## src/rtl/game_pkg.sv

```systemverilog
// -----------------------------------------------------------------------------
// game_pkg
//   Shared types and constants for the lane-crossing game controller.
//
//   Contents:
//     - game_state_e  : top-level game state, encoded for the state output
//     - tick_action_e : what a game tick resolves to in the sequencer
//     - row_t/score_t : lane row index and player score types
//     - START_ROW, GOAL_ROW, WIN_SCORE
//     - next_row()    : applies one up/down move with the bottom-row clamp
// -----------------------------------------------------------------------------
package game_pkg;

  localparam int NUM_ROWS = 8;
  localparam int ROW_W    = $clog2(NUM_ROWS);
  localparam int SCORE_W  = 4;

  typedef logic [ROW_W-1:0]   row_t;
  typedef logic [SCORE_W-1:0] score_t;

  // Every turn begins on the bottom row; reaching the top row scores.
  localparam row_t   START_ROW = row_t'(NUM_ROWS - 1);
  localparam row_t   GOAL_ROW  = row_t'(0);
  localparam score_t WIN_SCORE = score_t'(10);

  typedef enum logic [1:0] {
    QI      = 2'b00,
    QGAME_1 = 2'b01,
    QGAME_2 = 2'b10,
    QDONE   = 2'b11
  } game_state_e;

  // Resolution of one tick inside a game state, in priority order:
  // a hit ends the turn, a goal scores (possibly winning), an expired
  // timer ends the turn, otherwise the move is simply applied.
  typedef enum logic [2:0] {
    ACT_IDLE,
    ACT_MOVE,
    ACT_GOAL,
    ACT_WIN,
    ACT_END_TURN
  } tick_action_e;

  // Up moves toward GOAL_ROW (row - 1); down moves toward START_ROW and
  // stops there. Up and down together cancel. An up move from GOAL_ROW
  // never happens: the sequencer resets the row as soon as it is reached.
  function automatic row_t next_row(input row_t row, input logic up,
                                    input logic dn);
    row_t r;
    r = row;
    if (up && !dn) begin
      r = row - row_t'(1);
    end else if (dn && !up && (row < START_ROW)) begin
      r = row + row_t'(1);
    end
    return r;
  endfunction

endpackage

```

## src/rtl/game_turn_timer.sv

```systemverilog
// -----------------------------------------------------------------------------
// game_turn_timer
//   Per-turn down-counter. Loads TURN_TICKS on load, decrements by one on
//   each enabled tick, and flags expired while the count is at its last
//   tick, so the tick that would take it to zero is the one that ends the
//   turn.
//
//   Ports:
//     clk      in   system clock
//     reset    in   synchronous active-low reset (count = TURN_TICKS)
//     load     in   reload the count to TURN_TICKS (wins over en)
//     en       in   decrement the count by one
//     expired  out  count is at its final tick (count <= 1)
// -----------------------------------------------------------------------------
module game_turn_timer #(
  parameter int TIMER_W    = 8,
  parameter int TURN_TICKS = 200
) (
  input  logic clk,
  input  logic reset,
  input  logic load,
  input  logic en,
  output logic expired
);

  localparam logic [TIMER_W-1:0] RELOAD = TIMER_W'(TURN_TICKS);
  localparam logic [TIMER_W-1:0] ONE    = TIMER_W'(1);

  logic [TIMER_W-1:0] count;

  // NOTE: sequential state uses non-blocking assignments so every register
  // samples pre-edge values, independent of statement order.
  always_ff @(posedge clk) begin
    if (!reset) begin
      count <= RELOAD;
    end else if (load) begin
      count <= RELOAD;
    end else if (en && (count != '0)) begin
      count <= count - ONE;
    end
  end

  assign expired = (count <= ONE);

endmodule

```

## src/rtl/game_turn_sequencer.sv

```systemverilog
// -----------------------------------------------------------------------------
// game_turn_sequencer
//   Central controller of the two-player lane-crossing game. Owns the game
//   state, the active player's row, both scores and the per-turn timer, and
//   drives the obstacle-lane datapath with shift/clear strobes.
//
//   Ports:
//     clk         in   system clock (single domain)
//     reset       in   synchronous active-low reset
//     start       in   level: 1 = play, 0 = return to idle
//     tick        in   one-cycle game-step strobe
//     btn_up      in   one-cycle debounced up pulse
//     btn_down    in   one-cycle debounced down pulse
//     hit         in   collision flag for player_row, used only on tick
//     state       out  QI / QGAME_1 / QGAME_2 / QDONE
//     player_row  out  active player's lane row
//     lane_shift  out  one-cycle strobe: rotate obstacle rows
//     lane_clear  out  one-cycle strobe: reload lane patterns
//     p1_score    out  player 1 score
//     p2_score    out  player 2 score
//
//   All outputs are registered; strobes appear in the cycle after the edge
//   that decides them.
// -----------------------------------------------------------------------------
module game_turn_sequencer
  import game_pkg::*;
#(
  parameter int TURN_TICKS = 200,
  parameter int TIMER_W    = 8
) (
  input  logic               clk,
  input  logic               reset,
  input  logic               start,
  input  logic               tick,
  input  logic               btn_up,
  input  logic               btn_down,
  input  logic               hit,
  output logic [1:0]         state,
  output logic [ROW_W-1:0]   player_row,
  output logic               lane_shift,
  output logic               lane_clear,
  output logic [SCORE_W-1:0] p1_score,
  output logic [SCORE_W-1:0] p2_score
);

  game_state_e  state_q, state_nxt;
  tick_action_e action;

  row_t   row_nxt;
  row_t   row_moved;
  score_t p1_nxt, p2_nxt;
  score_t cur_score, score_inc;

  logic shift_nxt, clear_nxt;
  logic pend_up, pend_dn, pend_up_nxt, pend_dn_nxt;
  logic up_eff, dn_eff;
  logic in_game;
  logic timer_load, timer_en, timer_expired;

  assign state = state_q;

  // ---------------------------------------------------------------------------
  // Turn timer
  // ---------------------------------------------------------------------------
  game_turn_timer #(
    .TIMER_W    (TIMER_W),
    .TURN_TICKS (TURN_TICKS)
  ) u_timer (
    .clk     (clk),
    .reset   (reset),
    .load    (timer_load),
    .en      (timer_en),
    .expired (timer_expired)
  );

  // ---------------------------------------------------------------------------
  // Tick decode
  // ---------------------------------------------------------------------------
  assign in_game = (state_q == QGAME_1) || (state_q == QGAME_2);

  // A pulse arriving in the same cycle as the tick still counts.
  assign up_eff    = pend_up | btn_up;
  assign dn_eff    = pend_dn | btn_down;
  assign row_moved = next_row(player_row, up_eff, dn_eff);

  assign cur_score = (state_q == QGAME_2) ? p2_score : p1_score;
  assign score_inc = (cur_score >= WIN_SCORE) ? WIN_SCORE
                                              : cur_score + score_t'(1);

  // NOTE: every variable written in an always_comb gets a default first, so
  // no path leaves it unassigned and no latch is inferred.
  always_comb begin
    action = ACT_IDLE;
    if (in_game && start && tick) begin
      if (hit) begin
        action = ACT_END_TURN;
      end else if (row_moved == GOAL_ROW) begin
        // A goal reloads the timer, so it beats a same-tick timeout.
        action = (score_inc == WIN_SCORE) ? ACT_WIN : ACT_GOAL;
      end else if (timer_expired) begin
        action = ACT_END_TURN;
      end else begin
        action = ACT_MOVE;
      end
    end
  end

  // ---------------------------------------------------------------------------
  // State register and registered outputs
  // ---------------------------------------------------------------------------
  always_ff @(posedge clk) begin
    if (!reset) begin
      state_q    <= QI;
      player_row <= START_ROW;
      p1_score   <= '0;
      p2_score   <= '0;
      lane_shift <= 1'b0;
      lane_clear <= 1'b0;
      pend_up    <= 1'b0;
      pend_dn    <= 1'b0;
    end else begin
      state_q    <= state_nxt;
      player_row <= row_nxt;
      p1_score   <= p1_nxt;
      p2_score   <= p2_nxt;
      lane_shift <= shift_nxt;
      lane_clear <= clear_nxt;
      pend_up    <= pend_up_nxt;
      pend_dn    <= pend_dn_nxt;
    end
  end

  // ---------------------------------------------------------------------------
  // Next-state logic
  // ---------------------------------------------------------------------------
  always_comb begin
    state_nxt = state_q;
    case (state_q)
      QI: begin
        if (start) state_nxt = QGAME_1;
      end
      QGAME_1, QGAME_2: begin
        if (!start) begin
          state_nxt = QI;
        end else if (action == ACT_END_TURN) begin
          state_nxt = (state_q == QGAME_1) ? QGAME_2 : QGAME_1;
        end else if (action == ACT_WIN) begin
          state_nxt = QDONE;
        end
      end
      QDONE: begin
        if (!start) state_nxt = QI;
      end
      default: state_nxt = QI;
    endcase
  end

  // ---------------------------------------------------------------------------
  // Output / datapath next values
  // ---------------------------------------------------------------------------
  always_comb begin
    row_nxt     = player_row;
    p1_nxt      = p1_score;
    p2_nxt      = p2_score;
    shift_nxt   = 1'b0;
    clear_nxt   = 1'b0;
    pend_up_nxt = pend_up;
    pend_dn_nxt = pend_dn;
    timer_load  = 1'b0;
    timer_en    = 1'b0;

    case (state_q)
      QI: begin
        // Idle: row parked at the bottom, button pulses discarded.
        row_nxt     = START_ROW;
        pend_up_nxt = 1'b0;
        pend_dn_nxt = 1'b0;
        if (start) begin
          p1_nxt     = '0;
          p2_nxt     = '0;
          timer_load = 1'b1;
          clear_nxt  = 1'b1;
        end
      end

      QGAME_1, QGAME_2: begin
        if (!start) begin
          // Abort: scores are kept for display until the next start.
          row_nxt     = START_ROW;
          pend_up_nxt = 1'b0;
          pend_dn_nxt = 1'b0;
        end else if (tick) begin
          // Every game tick shifts the lanes, including turn-ending ones.
          shift_nxt   = 1'b1;
          pend_up_nxt = 1'b0;
          pend_dn_nxt = 1'b0;
          case (action)
            ACT_MOVE: begin
              row_nxt  = row_moved;
              timer_en = 1'b1;
            end
            ACT_GOAL, ACT_WIN: begin
              // The turn continues from the bottom with a fresh timer;
              // a winning goal leaves the lanes as they are.
              row_nxt    = START_ROW;
              timer_load = 1'b1;
              if (state_q == QGAME_1) p1_nxt = score_inc;
              else                    p2_nxt = score_inc;
            end
            ACT_END_TURN: begin
              row_nxt    = START_ROW;
              timer_load = 1'b1;
              clear_nxt  = 1'b1;
            end
            default: ;
          endcase
        end else begin
          // Between ticks, remember any move request.
          pend_up_nxt = pend_up | btn_up;
          pend_dn_nxt = pend_dn | btn_down;
        end
      end

      QDONE: begin
        // Outputs frozen; only leaving the state moves the row.
        pend_up_nxt = 1'b0;
        pend_dn_nxt = 1'b0;
        if (!start) row_nxt = START_ROW;
      end

      default: ;
    endcase
  end

endmodule

```

## config.mk

```make
export PLATFORM = asap7
export DESIGN_NAME = game_turn_sequencer
export DESIGN_NICKNAME = d
export VERILOG_FILES = /design/src/rtl/game_pkg.sv /design/src/rtl/game_turn_timer.sv /design/src/rtl/game_turn_sequencer.sv
export SDC_FILE = /design/constraint.sdc
export NUM_CORES = 1
export LEC_CHECK = 0
export ABC_AREA = 1
export BUFFER_PORTS_ARGS = -buffer_cell BUFx2_ASAP7_75t_R
export CAP_MARGIN = 0
export CELL_PAD_IN_SITES_DETAIL_PLACEMENT = 1
export CELL_PAD_IN_SITES_GLOBAL_PLACEMENT = 1
export CORE_ASPECT_RATIO = 0.5
export CORE_MARGIN = 2
export CORE_UTILIZATION = 49
export CORNER = BC
export DETAILED_ROUTE_END_ITERATION = 8
export PLACE_DENSITY = 0.91
export SYNTH_ARGS = -nofsm -noshare
export SYNTH_HDL_FRONTEND = slang
export SYNTH_HIERARCHICAL = 1
export SYNTH_MINIMUM_KEEP_SIZE = 0
export SYNTH_SLANG_ARGS = --single-unit
```

## constraint.sdc

```tcl
# times in ps, capacitances in fF
create_clock -name clk -period 800 [get_ports clk]
set_input_delay 240 -clock clk [delete_from_list [all_inputs] [get_ports clk]]
set_output_delay 240 -clock clk [all_outputs]
set_load 3 [all_outputs]
```

# --- Yosys cells after proc, flatten, opt, wreduce, memory -nomap -nowiden ---
# Cells that the tools add are included.
totals:
  reg_bits: 25
  in_bits: 7
  out_inout_bits: 15
  latchBits: 0
  mem_bits_rw: 0
  n_memories: 0
  romBits: 0
  word_cells: 112
op_classes:
  eq_ne: 18
  reduce_logical: 23
  n_lt_le_gt_ge: 3
  n_mul: 0
  n_addsub: 4
  n_bitwise: 3
  mux: 52
  div: 0
  shift: 0
op_table:
  columns: ["op", "n"]
  rows:
  - ["two-way mux 4 bit", 11]
  - ["two-way mux 3 bit", 9]
  - ["two-way mux 1 bit", 17]
  - ["one-hot mux 4 bit (2 select lines)", 2]
  - ["two-way mux 2 bit", 6]
  - ["inequality test 2 bit, second input constant", 6]
  - ["AND reduction 6 bit", 2]
  - ["one-hot mux 3 bit (3 select lines)", 1]
  - ["AND reduction 3 bit", 3]
  - ["<= comparator 8 x 1 -> 1 bit, second input constant", 1]
  - ["one-hot mux 1 bit (2 select lines)", 4]
  - ["nonzero test 8 bit", 1]
  - ["OR reduction 2 bit", 4]
  - ["subtractor 8 x 1 -> 8 bit, second input constant", 1]
  - ["== test 3 x 2 -> 1 bit, second input constant", 2]
  - ["logical AND 1 bit", 6]
  - ["one-hot mux 2 bit (3 select lines)", 1]
  - ["one-hot mux 3 bit (2 select lines)", 1]
  - ["adder 4 x 1 -> 4 bit, second input constant", 1]
  - ["== test 2 bit, second input constant", 2]
  - ["== test 4 bit, second input constant", 1]
  - ["greater-or-equal comparator 4 bit, second input constant", 1]
  - ["inequality test 4 x 3 -> 1 bit, second input constant", 1]
  - ["inequality test 4 bit, second input constant", 1]
  - ["other kinds (16)", 18]

# --- Longest topological paths before layout ---
# Gate-level depths: netlist of the first run.
depth:
  ltp_word: 17
  mapped_depth: 16
  ltp_nobuf: 16

# --- Modules after synthesis ---
# The synthesis of the first run kept the hierarchy.
modules_own_cells:
  columns: ["module", "instances", "cells_per_inst", "seq_area_each_um2", "area_per_inst_um2"]
  rows:
  - ["game_turn_sequencer", 1, 177, 4.957, 19.887]
  - ["game_turn_timer", 1, 65, 2.333, 7.596]

# --- Worst setup path after synthesis of the first run ---
# OpenSTA, ideal clock, no wires.
synth_path:
  path_kind: "input -> register"
  start: "input port btn_up"
  end: "register u_timer.count[0]"
  path_buffers: 0
  setup_time_ps: 11.7
  arrival_time_ps: 442.4
  path_slack_ps: 346.0
  cell_stages: 16
  required_ps: 788.3
  cell_sequence: "INVx1 NAND2x1 NAND2x2 NOR2x1 INVx1 OAI21x1 NAND2x1 OAI21x1 AOI21x1 INVx1 OAI21x1 INVx1 NAND2x1 NOR2x1 INVx1 AOI21x1"
synth_between:
  elab_chain_len: 17
  word_cells_on_any_way: 26
  cone_classes: "eq/ne (4); mux (13); bitwise (1); reduce/logical (8)"
synth_lines:
  columns: ["item", "line_no", "rtl"]
  rows:
  - ["start: declaration", "game_turn_sequencer.sv:35", "input logic btn_up,"]
  - ["OR 1 bit *", "game_turn_sequencer.sv:82", "assign up_eff = pend_up | btn_up;"]
  - ["zero test 1 bit", "game_pkg.sv:53", "end else if (dn && !up && (row < START_ROW)) begin"]
  - ["logical AND 1 bit (2 in series)", "game_pkg.sv:53", null]
  - ["two-way mux 3 bit", "game_pkg.sv:53", null]
  - ["two-way mux 3 bit *", "game_pkg.sv:51", "if (up && !dn) begin"]
  - ["zero test 3 bit *", "game_turn_sequencer.sv:97", "end else if (row_moved == GOAL_ROW) begin"]
  - ["two-way mux 3 bit *", "game_turn_sequencer.sv:97", null]
  - ["two-way mux 3 bit *", "game_turn_sequencer.sv:95", "if (hit) begin"]
  - ["two-way mux 3 bit *", "game_turn_sequencer.sv:94", "if (in_game && start && tick) begin"]
  - ["== test 3 bit or == test 3 x 2 -> 1 bit (tied branches)", "game_turn_sequencer.sv:197", "case (action)"]
  - ["OR reduction 3 bit (no line) *", null, null]
  - ["two-way mux 1 bit *", "game_turn_sequencer.sv:197", null]
  - ["two-way mux 1 bit *", "game_turn_sequencer.sv:192", "end else if (tick) begin"]
  - ["two-way mux 1 bit *", "game_turn_sequencer.sv:187", "if (!start) begin"]
  - ["one-hot mux 1 bit (2 select lines) *", "game_turn_sequencer.sv:172", "case (state_q)"]
  - ["named net timer_load", "game_turn_sequencer.sv:58", "logic timer_load, timer_en, timer_expired;"]
  - ["OR reduction 2 bit (no line) *", null, null]
  - ["end signal: assignment", "game_turn_timer.sv:39", "count <= count - ONE;"]
  - ["end: declaration", "game_turn_timer.sv:29", "logic [TIMER_W-1:0] count;"]
# Mark *: on every way through the listed nets, which the timed path passes. The rest lies on a longest branch.
# A chain may end at the register's enable or synchronous reset.

# --- Worst setup path after layout of the first run ---
layout_path:
  start: "input port btn_up"
  end: "register u_timer.count[4]"
# The elaborated chain is that of the path after synthesis.

==> results of run 1 <==
## cell usage after synthesis (4+ instances only)
library cell	n	area, µm²
DFFHQNx1	25	7.290
OAI21x1	18	2.100
AND3x1	8	0.6998
AO21x1	8	0.6998
NAND2x1	32	2.799
OA21x2	12	1.225
BUFx2	4	0.2916
AND2x2	7	0.6124
NAND2x2	7	1.021
AOI21x1	26	3.033
INVx1	46	2.012
NOR2x1	19	1.662
XOR2x2	5	0.8019
## flip-flops by register name (all words and copies together), names as in the netlist
name / count
u_timer/count: 8
lane_shift: 1
p2_score: 4
pend_up: 1
state: 2
pend_dn: 1
player_row: 3
p1_score: 4
lane_clear: 1
## cells by family (layout without fill, tap and decap cells)
group / Yosys count / in the layout / share of synthesized area [%]
AOI/OAI and AO/OA: 70 / 70 / 28.49
xor gates and xnor gates: 7 / 7 / 4.085
buffers and inverters: 55 / 75 / 9.708
DFF: 25 / 25 / 26.53
and+or+nand+nor: 85 / 85 / 31.19
## routing by layer
metal / track usage, % / vias to the layer above
M5: 1.356 / 0
M4: 1.302 / 19
M3: 9.766 / 66
M6: 0 / 0
M7: 0 / -
M1: - / 798
M2: 9.219 / 1021
## power groups by stage
stage | clock (mW) | combinational [mW] | sequential, mW
2_1_floorplan | 0 | 0.0436 | 0.0572
3_3_place_gp | 0 | 0.0505 | 0.0574
3_5_place_dp | 0 | 0.0512 | 0.0575
4_1_cts | 0.0213 | 0.0514 | 0.0555
5_1_grt | 0.0225 | 0.0533 | 0.0558
6_report | 0.0209 | 0.0510 | 0.0555
## worst max path at each step
stage            from          endpoint  cells after the start
4_1_cts        btn_up  u_timer/count[4]                     17
3_5_place_dp   btn_up  u_timer/count[4]                     17
5_1_grt        btn_up  u_timer/count[2]                     17
6_report       btn_up  u_timer/count[4]                     17
3_3_place_gp   btn_up  u_timer/count[5]                     17
2_1_floorplan  btn_up  u_timer/count[0]                     16
## final cells by class
type,instances,share of cell area (%)
timing repair buffer,21,5.097
sequential,25,24.27
tap,38,3.689
multi-input combinational,162,58.35
inverter,50,7.621
clock buffer,4,0.9709
## worst max-delay path, cell delays in order
cell and delay [ps]:
BUFx2 12, INVx1 7, NAND2x1 16, NAND2x2 15
NOR2x1 14, INVx1 10, OAI21x1 8, NAND2x1 11
OAI21x1 14, AOI21x1 17, INVx1 13, OAI21x1 11
INVx1 9, NAND2x1 7, NOR2x1 18, INVx1 27
AOI21x1 15
## per-stage QoR
stage                     hold WS, ps  cells
after floorplan                 37.51    242
final                           40.60    300
after global routing            41.93    300
after global placement          38.43    296
after detailed placement        39.17    296
after CTS                       40.51    300
==> impl_metrics.csv, run 1 <==
group,metric,value,unit
routing,top_layer,"M5",
cts,cts.hold.buffers_added,0,
synth,async_reset_ff_share,0,%
worst_setup_path,crit_arrival,468,ps
synth,avgSynthCellArea,0.1136,µm²
power_and_ir_drop,pwr_density_cell,4242,nW/µm²
layout,fin_area,30.03,µm²
worst_setup_path,end_kind,"register",
layout,n_antenna_cell,0,
global_routing,grt_max_degree,15,
routing,drt_iter0_markers,34,
cts,clk_path_buf_depth,2,
worst_setup_path,crit_path_start_kind,"input pin",
hold_path,whs_path_depth,1,
sta,grt_setup_unrepaired,"no",
power_and_ir_drop,p_leak,19.22,nW
sta,final.setup_skew,4.833,ps
place,placedInstanceArea,29.74,µm²
routing,drc,0,
run,max_cap_viol_count,0,
sta,slew_viol_final,0,
sta,finalCriticalPeriod,442.8,ps
cts,cts.clk_slew.worst_paths,33,ps
place,hpwl,417.3,µm
sta,min_period_over_period,55.36,%
cts,cts_tree,"built",
floorplan,num_rows,19,
routing,avgRoutedWirePerCell,1.620,µm
layout,syn_to_final_growth,9.285,%
layout,fin_util,55.60,%
synth,syn_nets,249,
floorplan,die_h,9.296,µm
cts,cts_resized,0,
synth,yosysUniqueCellTypes,27,
synth,synth-seq-cells,25,
cts,cts_setup_buffers,0,
routing,dr_total_vias,1904,
power_and_ir_drop,peakVddDrop,1.526,mV
routing,vias_per_cell,6.347,
cts,clock-sinks,25,
power_and_ir_drop,p_clk_share,16.4,%
outcome,status,"finished, final reports clean",
layout,nFillCells,426,
routing,wl_m3,246,µm
sta,max-slew-margin-rel,77.93,%
hold_path,min_path_type,"register to register",
layout,seq_area,7.290,µm²
sta,hold_violations,0,
floorplan,die_area,135.6,µm²
sta,layout_setup_ws,357.2,ps
worst_setup_path,cp_max_fo,5,
synth,yosysWarnings,33,
synth,yosysSeqAreaShare,26.53,%
place,place_ws,312.0,ps
global_routing,grt-ovfl-total,0,
worst_setup_path,worstSetupPathType,"input pin to register",
routing,first_pass_iters,3,
sta,fmax,2258,MHz
place,port_buffers,21,
cts,cts_root_buf,"BUFx2",
global_routing,track_usage,4.496,%
hold_path,hold_end,"p1_score[2]",
cts,clk_latency,38,ps
floorplan,ioPinCount,22,
routing,routed_wl,486,µm
layout,final_cell_mix,"46 x INVx1, 32 x NAND2x1, 26 x AOI21x1",
worst_setup_path,timing.rr.end,"u_timer/count[0]",
routing,m2Wirelength,194,µm
cts,cts_max_level,1,
worst_setup_path,rr_worst_depth,11,
worst_setup_path,regToRegSetupSlack,512,ps
place,finalWeightedCongestion,0.5479,
power_and_ir_drop,fin_total_pwr,127.4,µW
synth,synth_ff_type,"DFFHQNx1",
power_and_ir_drop,seqPwrFrac,43.6,%
power_and_ir_drop,p_int,78.26,µW
worst_setup_path,reg2reg_from,"state[1]",
layout,mostFrequentLayoutCell,"INVx1",
power_and_ir_drop,p_switching,49.13,µW
layout,layout.nets,270,
sta,setup_tns,0,ps
routing,route.m4.wl,25,µm
power_and_ir_drop,combPwrFrac,40.0,%
routing,ant_nets,0,
floorplan,dieWidth,14.59,µm
global_routing,grt_pass1_wl,831,µm
cts,cts_buffers,3,
hold_path,hp-start,"p1_score[2]",
power_and_ir_drop,p_sw_share,38.56,%
sta,finalSetupViolCount,0,
floorplan,fp.coreArea,54.02,µm²
layout,layout-drive-gt1-share,27.48,%
global_routing,grt_pass1_vias,1941,
floorplan,start_util,50.88,%
worst_setup_path,worstPathRequired,825,ps
sta,worstMarginPinSlew,70.64,ps
layout,multi_input_area,17.53,µm²
synth,postSynthCellCount,242,
synth,syn-cell-area,27.48,µm²
Power figures use the tool's default switching activity.
==> run 2: changes to the inputs <==
--- a/config.mk
+++ b/config.mk
@@ -12,10 +12,10 @@
 export CELL_PAD_IN_SITES_GLOBAL_PLACEMENT = 1
 export CORE_ASPECT_RATIO = 0.5
 export CORE_MARGIN = 2
-export CORE_UTILIZATION = 49
+export CORE_UTILIZATION = 46
 export CORNER = BC
 export DETAILED_ROUTE_END_ITERATION = 8
-export PLACE_DENSITY = 0.91
+export PLACE_DENSITY = 0.87
 export SYNTH_ARGS = -nofsm -noshare
 export SYNTH_HDL_FRONTEND = slang
 export SYNTH_HIERARCHICAL = 1
==> constraint.sdc (replaced) <==
# times in ps, capacitances in fF
create_clock -name clk -period 430 [get_ports clk]
set_input_delay 129 -clock clk [delete_from_list [all_inputs] [get_ports clk]]
set_output_delay 129 -clock clk [all_outputs]
set_load 3 [all_outputs]
==> impl_metrics.csv, run 2 (synthesis results as in run 1) <==
group,metric,value,unit
layout,final_cell_mix,"46 x INVx1, 32 x NAND2x1, 26 x AOI21x1",
power_and_ir_drop,pwr_density_cell,8611,nW/µm²
routing,routed_wl,533,µm
worst_setup_path,worstPathRequired,461,ps
sta,hold_violations,0,
cts,cts_resized,0,
routing,first_pass_iters,3,
hold_path,min_path_type,"register to register",
floorplan,die_h,9.466,µm
worst_setup_path,regToRegSetupSlack,144,ps
outcome,status,"finished, final reports clean",
sta,final.setup_skew,1.828,ps
global_routing,grt_pass1_wl,901,µm
power_and_ir_drop,p_clk_share,23.9,%
place,hpwl,442.3,µm
sta,grt_setup_unrepaired,"no",
sta,finalSetupViolCount,0,
floorplan,start_util,49.36,%
global_routing,track_usage,4.746,%
run,max_cap_viol_count,0,
layout,n_antenna_cell,0,
floorplan,ioPinCount,22,
routing,ant_nets,0,
floorplan,die_area,141.3,µm²
sta,finalCriticalPeriod,331.9,ps
worst_setup_path,end_kind,"register",
layout,layout.nets,270,
cts,cts_root_buf,"BUFx4",
worst_setup_path,crit_path_start_kind,"input pin",
layout,nFillCells,438,
layout,largestRegisters,"u_timer/count: 8 flops, p1_score: 4 flops, p2_score: 4 flops",
layout,mostFrequentLayoutCell,"INVx1",
routing,dr_total_vias,1953,
routing,drt_iter0_markers,9,
worst_setup_path,worstSetupPathType,"input pin to register",
sta,slew_viol_final,0,
worst_setup_path,startpoint,"btn_up",
worst_setup_path,reg2reg_from,"player_row[1]",
cts,clk_path_buf_depth,2,
cts,cts.hold.buffers_added,0,
place,finalWeightedCongestion,0.5177,
sta,worstMarginPinSlew,72.57,ps
sta,fmax,3013,MHz
cts,cts_tree,"built",
routing,drc,0,
hold_path,hp-start,"p1_score[2]",
cts,cts_buffers,3,
layout,layout-drive-gt1-share,27.48,%
cts,cts_max_level,1,
sta,max-slew-margin-rel,77.32,%
power_and_ir_drop,peakVddDrop,2.663,mV
global_routing,grt_max_degree,15,
power_and_ir_drop,p_int,165.5,µW
power_and_ir_drop,fin_total_pwr,260.8,µW
power_and_ir_drop,combPwrFrac,36.5,%
place,port_buffers,21,
cts,clk_latency,41,ps
power_and_ir_drop,p_switching,95.24,µW
sta,min_period_over_period,77.19,%
worst_setup_path,cp_max_fo,5,
floorplan,fp.coreArea,55.68,µm²
routing,avgRoutedWirePerCell,1.777,µm
routing,vias_per_cell,6.510,
power_and_ir_drop,p_leak,19.50,nW
layout,regMostFlops,"u_timer/count",
global_routing,grt-ovfl-total,0,
cts,cts_setup_buffers,0,
cts,cts.clk_slew.worst_paths,22,ps
cts,clock-sinks,25,
power_and_ir_drop,p_sw_share,36.52,%
floorplan,dieWidth,14.93,µm
sta,setup_tns,0,ps
global_routing,grt_pass1_vias,1954,
power_and_ir_drop,seqPwrFrac,39.6,%
layout,syn_to_final_growth,10.19,%
floorplan,num_rows,19,
layout,largest_reg_flops,8,
worst_setup_path,crit_arrival,362,ps
## run 2: per-stage QoR
| step | instance area [µm²] | worst slack [ps] | util (%) | std cells | hold WS (ps) |
|---|---|---|---|---|---|
| 2_1_floorplan | 27.48 | 86.96 | - | 242 | 37.51 |
| 3_3_place_gp | 29.74 | 60.85 | 53.42 | 296 | 38.63 |
| 3_5_place_dp | 29.74 | 49.92 | 53.42 | 296 | 39.32 |
| 4_1_cts | 30.28 | 98.77 | 54.39 | 300 | 39.62 |
| 5_1_grt | 30.28 | 86.03 | 54.39 | 300 | 41.12 |
| 6_report | 30.28 | 98.07 | 54.39 | 300 | 39.78 |
## run 2: worst paths after layout
check                                   endpoint  cells past startpoint
worst max register to register  u_timer/count[4]                     14
worst min register to register       p1_score[2]                      1
worst min-delay path                 p1_score[2]                      1
worst max-delay path            u_timer/count[4]                     17
## run 2: worst max-delay path, cell delays in order
cell and delay (ps):
BUFx2 12, INVx1 7, NAND2x1 17, NAND2x2 15, NOR2x1 15, INVx1 11, OAI21x1 8, NAND2x1 11
OAI21x1 14, AOI21x1 18, INVx1 13, OAI21x1 11, INVx1 9, NAND2x1 8, NOR2x1 18, INVx1 27
AOI21x1 15
## run 2: layer usage
layer,vias to the layer above,wire [µm],GRT usage (%),share of wire [%]
M4,22,21,1.205,3.9
M3,47,272,10.41,51
M6,0,0,0,0
M5,0,24,1.444,4.5
M2,1085,215,9.734,40
M1,799,-,-,-
M7,-,0,0,0
## run 2: cell type report
cell class | count | area (µm²) | share of cell area (%)
clock buffer | 4 | 0.5395 | 1.781
sequential | 25 | 7.290 | 24.07
multi-input combinational | 162 | 17.53 | 57.87
inverter | 50 | 2.289 | 7.559
tap | 38 | 1.108 | 3.659
timing repair buffer | 21 | 1.531 | 5.055
## run 2: power by group through the flow
stage / registers (mW) / logic [mW] / clock network [mW]
final: 0.103 / 0.0952 / 0.0623
after detailed placement: 0.107 / 0.0955 / 0
after global routing: 0.104 / 0.0999 / 0.0646
after CTS: 0.103 / 0.0959 / 0.0623
after global placement: 0.107 / 0.0944 / 0
after floorplan: 0.106 / 0.0812 / 0
==> run 3: changes to the inputs <==
==> constraint.sdc (replaced) <==
# times in ps, capacitances in fF
create_clock -name clk -period 315 [get_ports clk]
set_input_delay 94.5 -clock clk [delete_from_list [all_inputs] [get_ports clk]]
set_output_delay 94.5 -clock clk [all_outputs]
set_load 3 [all_outputs]
==> impl_metrics.csv, run 3 (synthesis results as in run 1) <==
group,metric,value,unit
cts,cts_max_level,1,
cts,cts_tree,"built",
worst_setup_path,reg2reg_from,"state[1]",
worst_setup_path,cp_max_fo,9,
routing,drc,0,
power_and_ir_drop,p_sw_share,38.93,%
worst_setup_path,rr_worst_depth,11,
hold_path,whs_path_depth,1,
hold_path,min_path_type,"register to register",
power_and_ir_drop,p_int,209.3,µW
run,max_cap_viol_count,0,
power_and_ir_drop,p_clk_share,20.5,%
place,port_buffers,21,
place,finalWeightedCongestion,0.5332,
sta,timing.hold.ws,40.34,ps
routing,wl_m3,261,µm
routing,drt_iter0_markers,27,
global_routing,grt_pass1_wl,884,µm
floorplan,die_h,9.466,µm
hold_path,hp-start,"p1_score[1]",
routing,ant_nets,0,
sta,fmax,3697,MHz
sta,final.setup_skew,3.122,ps
layout,final_cell_mix,"46 x INVx1, 32 x NAND2x1, 26 x AOI21x1",
place,placedInstanceArea,30.09,µm²
outcome,status,"finished, final reports clean",
cts,cts.hold.buffers_added,0,
cts,cts_setup_buffers,0,
sta,finalSetupViolCount,0,
cts,clock-sinks,25,
worst_setup_path,timing.rr.end,"u_timer/count[0]",
power_and_ir_drop,pwr_density_cell,11230,nW/µm²
sta,finalCriticalPeriod,270.5,ps
cts,cts_root_buf,"BUFx4",
cts,clk_path_buf_depth,2,
layout,n_antenna_cell,0,
sta,grt_setup_unrepaired,"no",
floorplan,dieWidth,14.93,µm
layout,largest_reg_flops,8,
global_routing,grt_pass1_vias,1900,
global_routing,grt_max_degree,17,
power_and_ir_drop,fin_total_pwr,342.8,µW
sta,max-slew-margin-rel,77.69,%
sta,worstMarginPinSlew,71.41,ps
floorplan,die_area,141.3,µm²
routing,m2Wirelength,210,µm
routing,avgRoutedWirePerCell,1.720,µm
worst_setup_path,regToRegSetupSlack,45,ps
layout,nFillCells,431,
layout,mostFrequentLayoutCell,"INVx1",
routing,routed_wl,523,µm
cts,cts_resized,0,
worst_setup_path,crit_path_start_kind,"register",
sta,min_period_over_period,85.87,%
layout,syn_to_final_growth,11.04,%
global_routing,grt-ovfl-total,0,
place,hpwl,433,µm
routing,route.m4.wl,31,µm
cts,cts_buffers,3,
sta,hold_violations,0,
power_and_ir_drop,peakVddDrop,4.489,mV
layout,multi_input_area,17.53,µm²
power_and_ir_drop,p_switching,133.5,µW
floorplan,ioPinCount,22,
worst_setup_path,worstSetupPathType,"register to register",
power_and_ir_drop,p_leak,19.73,nW
layout,fin_util,54.80,%
power_and_ir_drop,combPwrFrac,38.4,%
floorplan,start_util,49.36,%
worst_setup_path,end_kind,"register",
worst_setup_path,crit_arrival,304,ps
layout,layout-drive-gt1-share,28.57,%
routing,first_pass_iters,2,
worst_setup_path,worstPathRequired,349,ps
worst_setup_path,startpoint,"state[1]",
layout,largestRegisters,"u_timer/count: 8 flops, p1_score: 4 flops, p2_score: 4 flops",
layout,regMostFlops,"u_timer/count",
power_and_ir_drop,seqPwrFrac,41.2,%
layout,seq_area,7.290,µm²
floorplan,num_rows,19,
floorplan,fp.coreArea,55.68,µm²
cts,clk_latency,42,ps
global_routing,track_usage,4.697,%
routing,dr_total_vias,1905,
layout,layout.nets,274,
sta,slew_viol_final,0,
routing,vias_per_cell,6.266,
hold_path,hold_end,"p1_score[1]",
cts,cts.clk_slew.worst_paths,23,ps
layout,fin_area,30.52,µm²
[run 3: changes by cell type in the layout (fill, tap and decap cells not counted)]
cell    before  now
BUFx12       1    0
BUFx3        0    4
INVx6        0    1
[run 3: critical path: stages, from the launching register on]
cell and delay [ps]:
DFFHQNx1 56, INVx4 15, NAND2x2 22, AND2x4 22, NOR2x2 11, NAND2x2 16, NOR2x2 12, OA211x2 30
INVx1 9, AOI21x1 25, OR2x2 27, AOI21x1 8
[run 3: how the worst max path moves through the flow]
stage | depth (start not counted) | to | slack, ps
final | 11 | u_timer/count[0] | 45
after global routing | 11 | u_timer/count[0] | 35
after CTS | 11 | u_timer/count[0] | 45
after detailed placement | 17 | u_timer/count[0] | -0.9
after global placement | 16 | u_timer/count[5] | 9
after floorplan | 16 | u_timer/count[0] | 6
[run 3: per-layer routing]
layer  track usage (%)  vias to the layer above  part of all wire (%)
M7                   0                        -                     0
M6                   0                        0                     0
M5               1.444                        0                   3.6
M4               1.150                       21                   5.9
M3               9.816                       59                    50
M2               10.19                     1019                    40
M1                   -                      806                     -
[run 3: power by group through the flow]
stage	registers [mW]	logic, mW	clock network (mW)
floorplan	0.145	0.111	0
global placement	0.146	0.130	0
detailed placement	0.146	0.132	0
CTS	0.141	0.133	0.0713
global route	0.142	0.138	0.0741
finish	0.141	0.131	0.0702
[run 3: final cells by class]
type	count	area share [%]
clock buffers	3	1.003
inverters	50	7.501
repair buffers	25	6.163
clock inverters	1	0.3822
flip-flops and latches	25	23.89
well taps	38	3.631
multi-input cells	162	57.43
[run 3: through the flow]
stage          std cells  setup slack, ps  setup TNS, ps
5_1_grt              304            34.69              0
2_1_floorplan        242            6.461              0
3_3_place_gp         300            8.552              0
6_report             304            44.52              0
3_5_place_dp         300          -0.8931         -2.761
4_1_cts              304            44.54              0
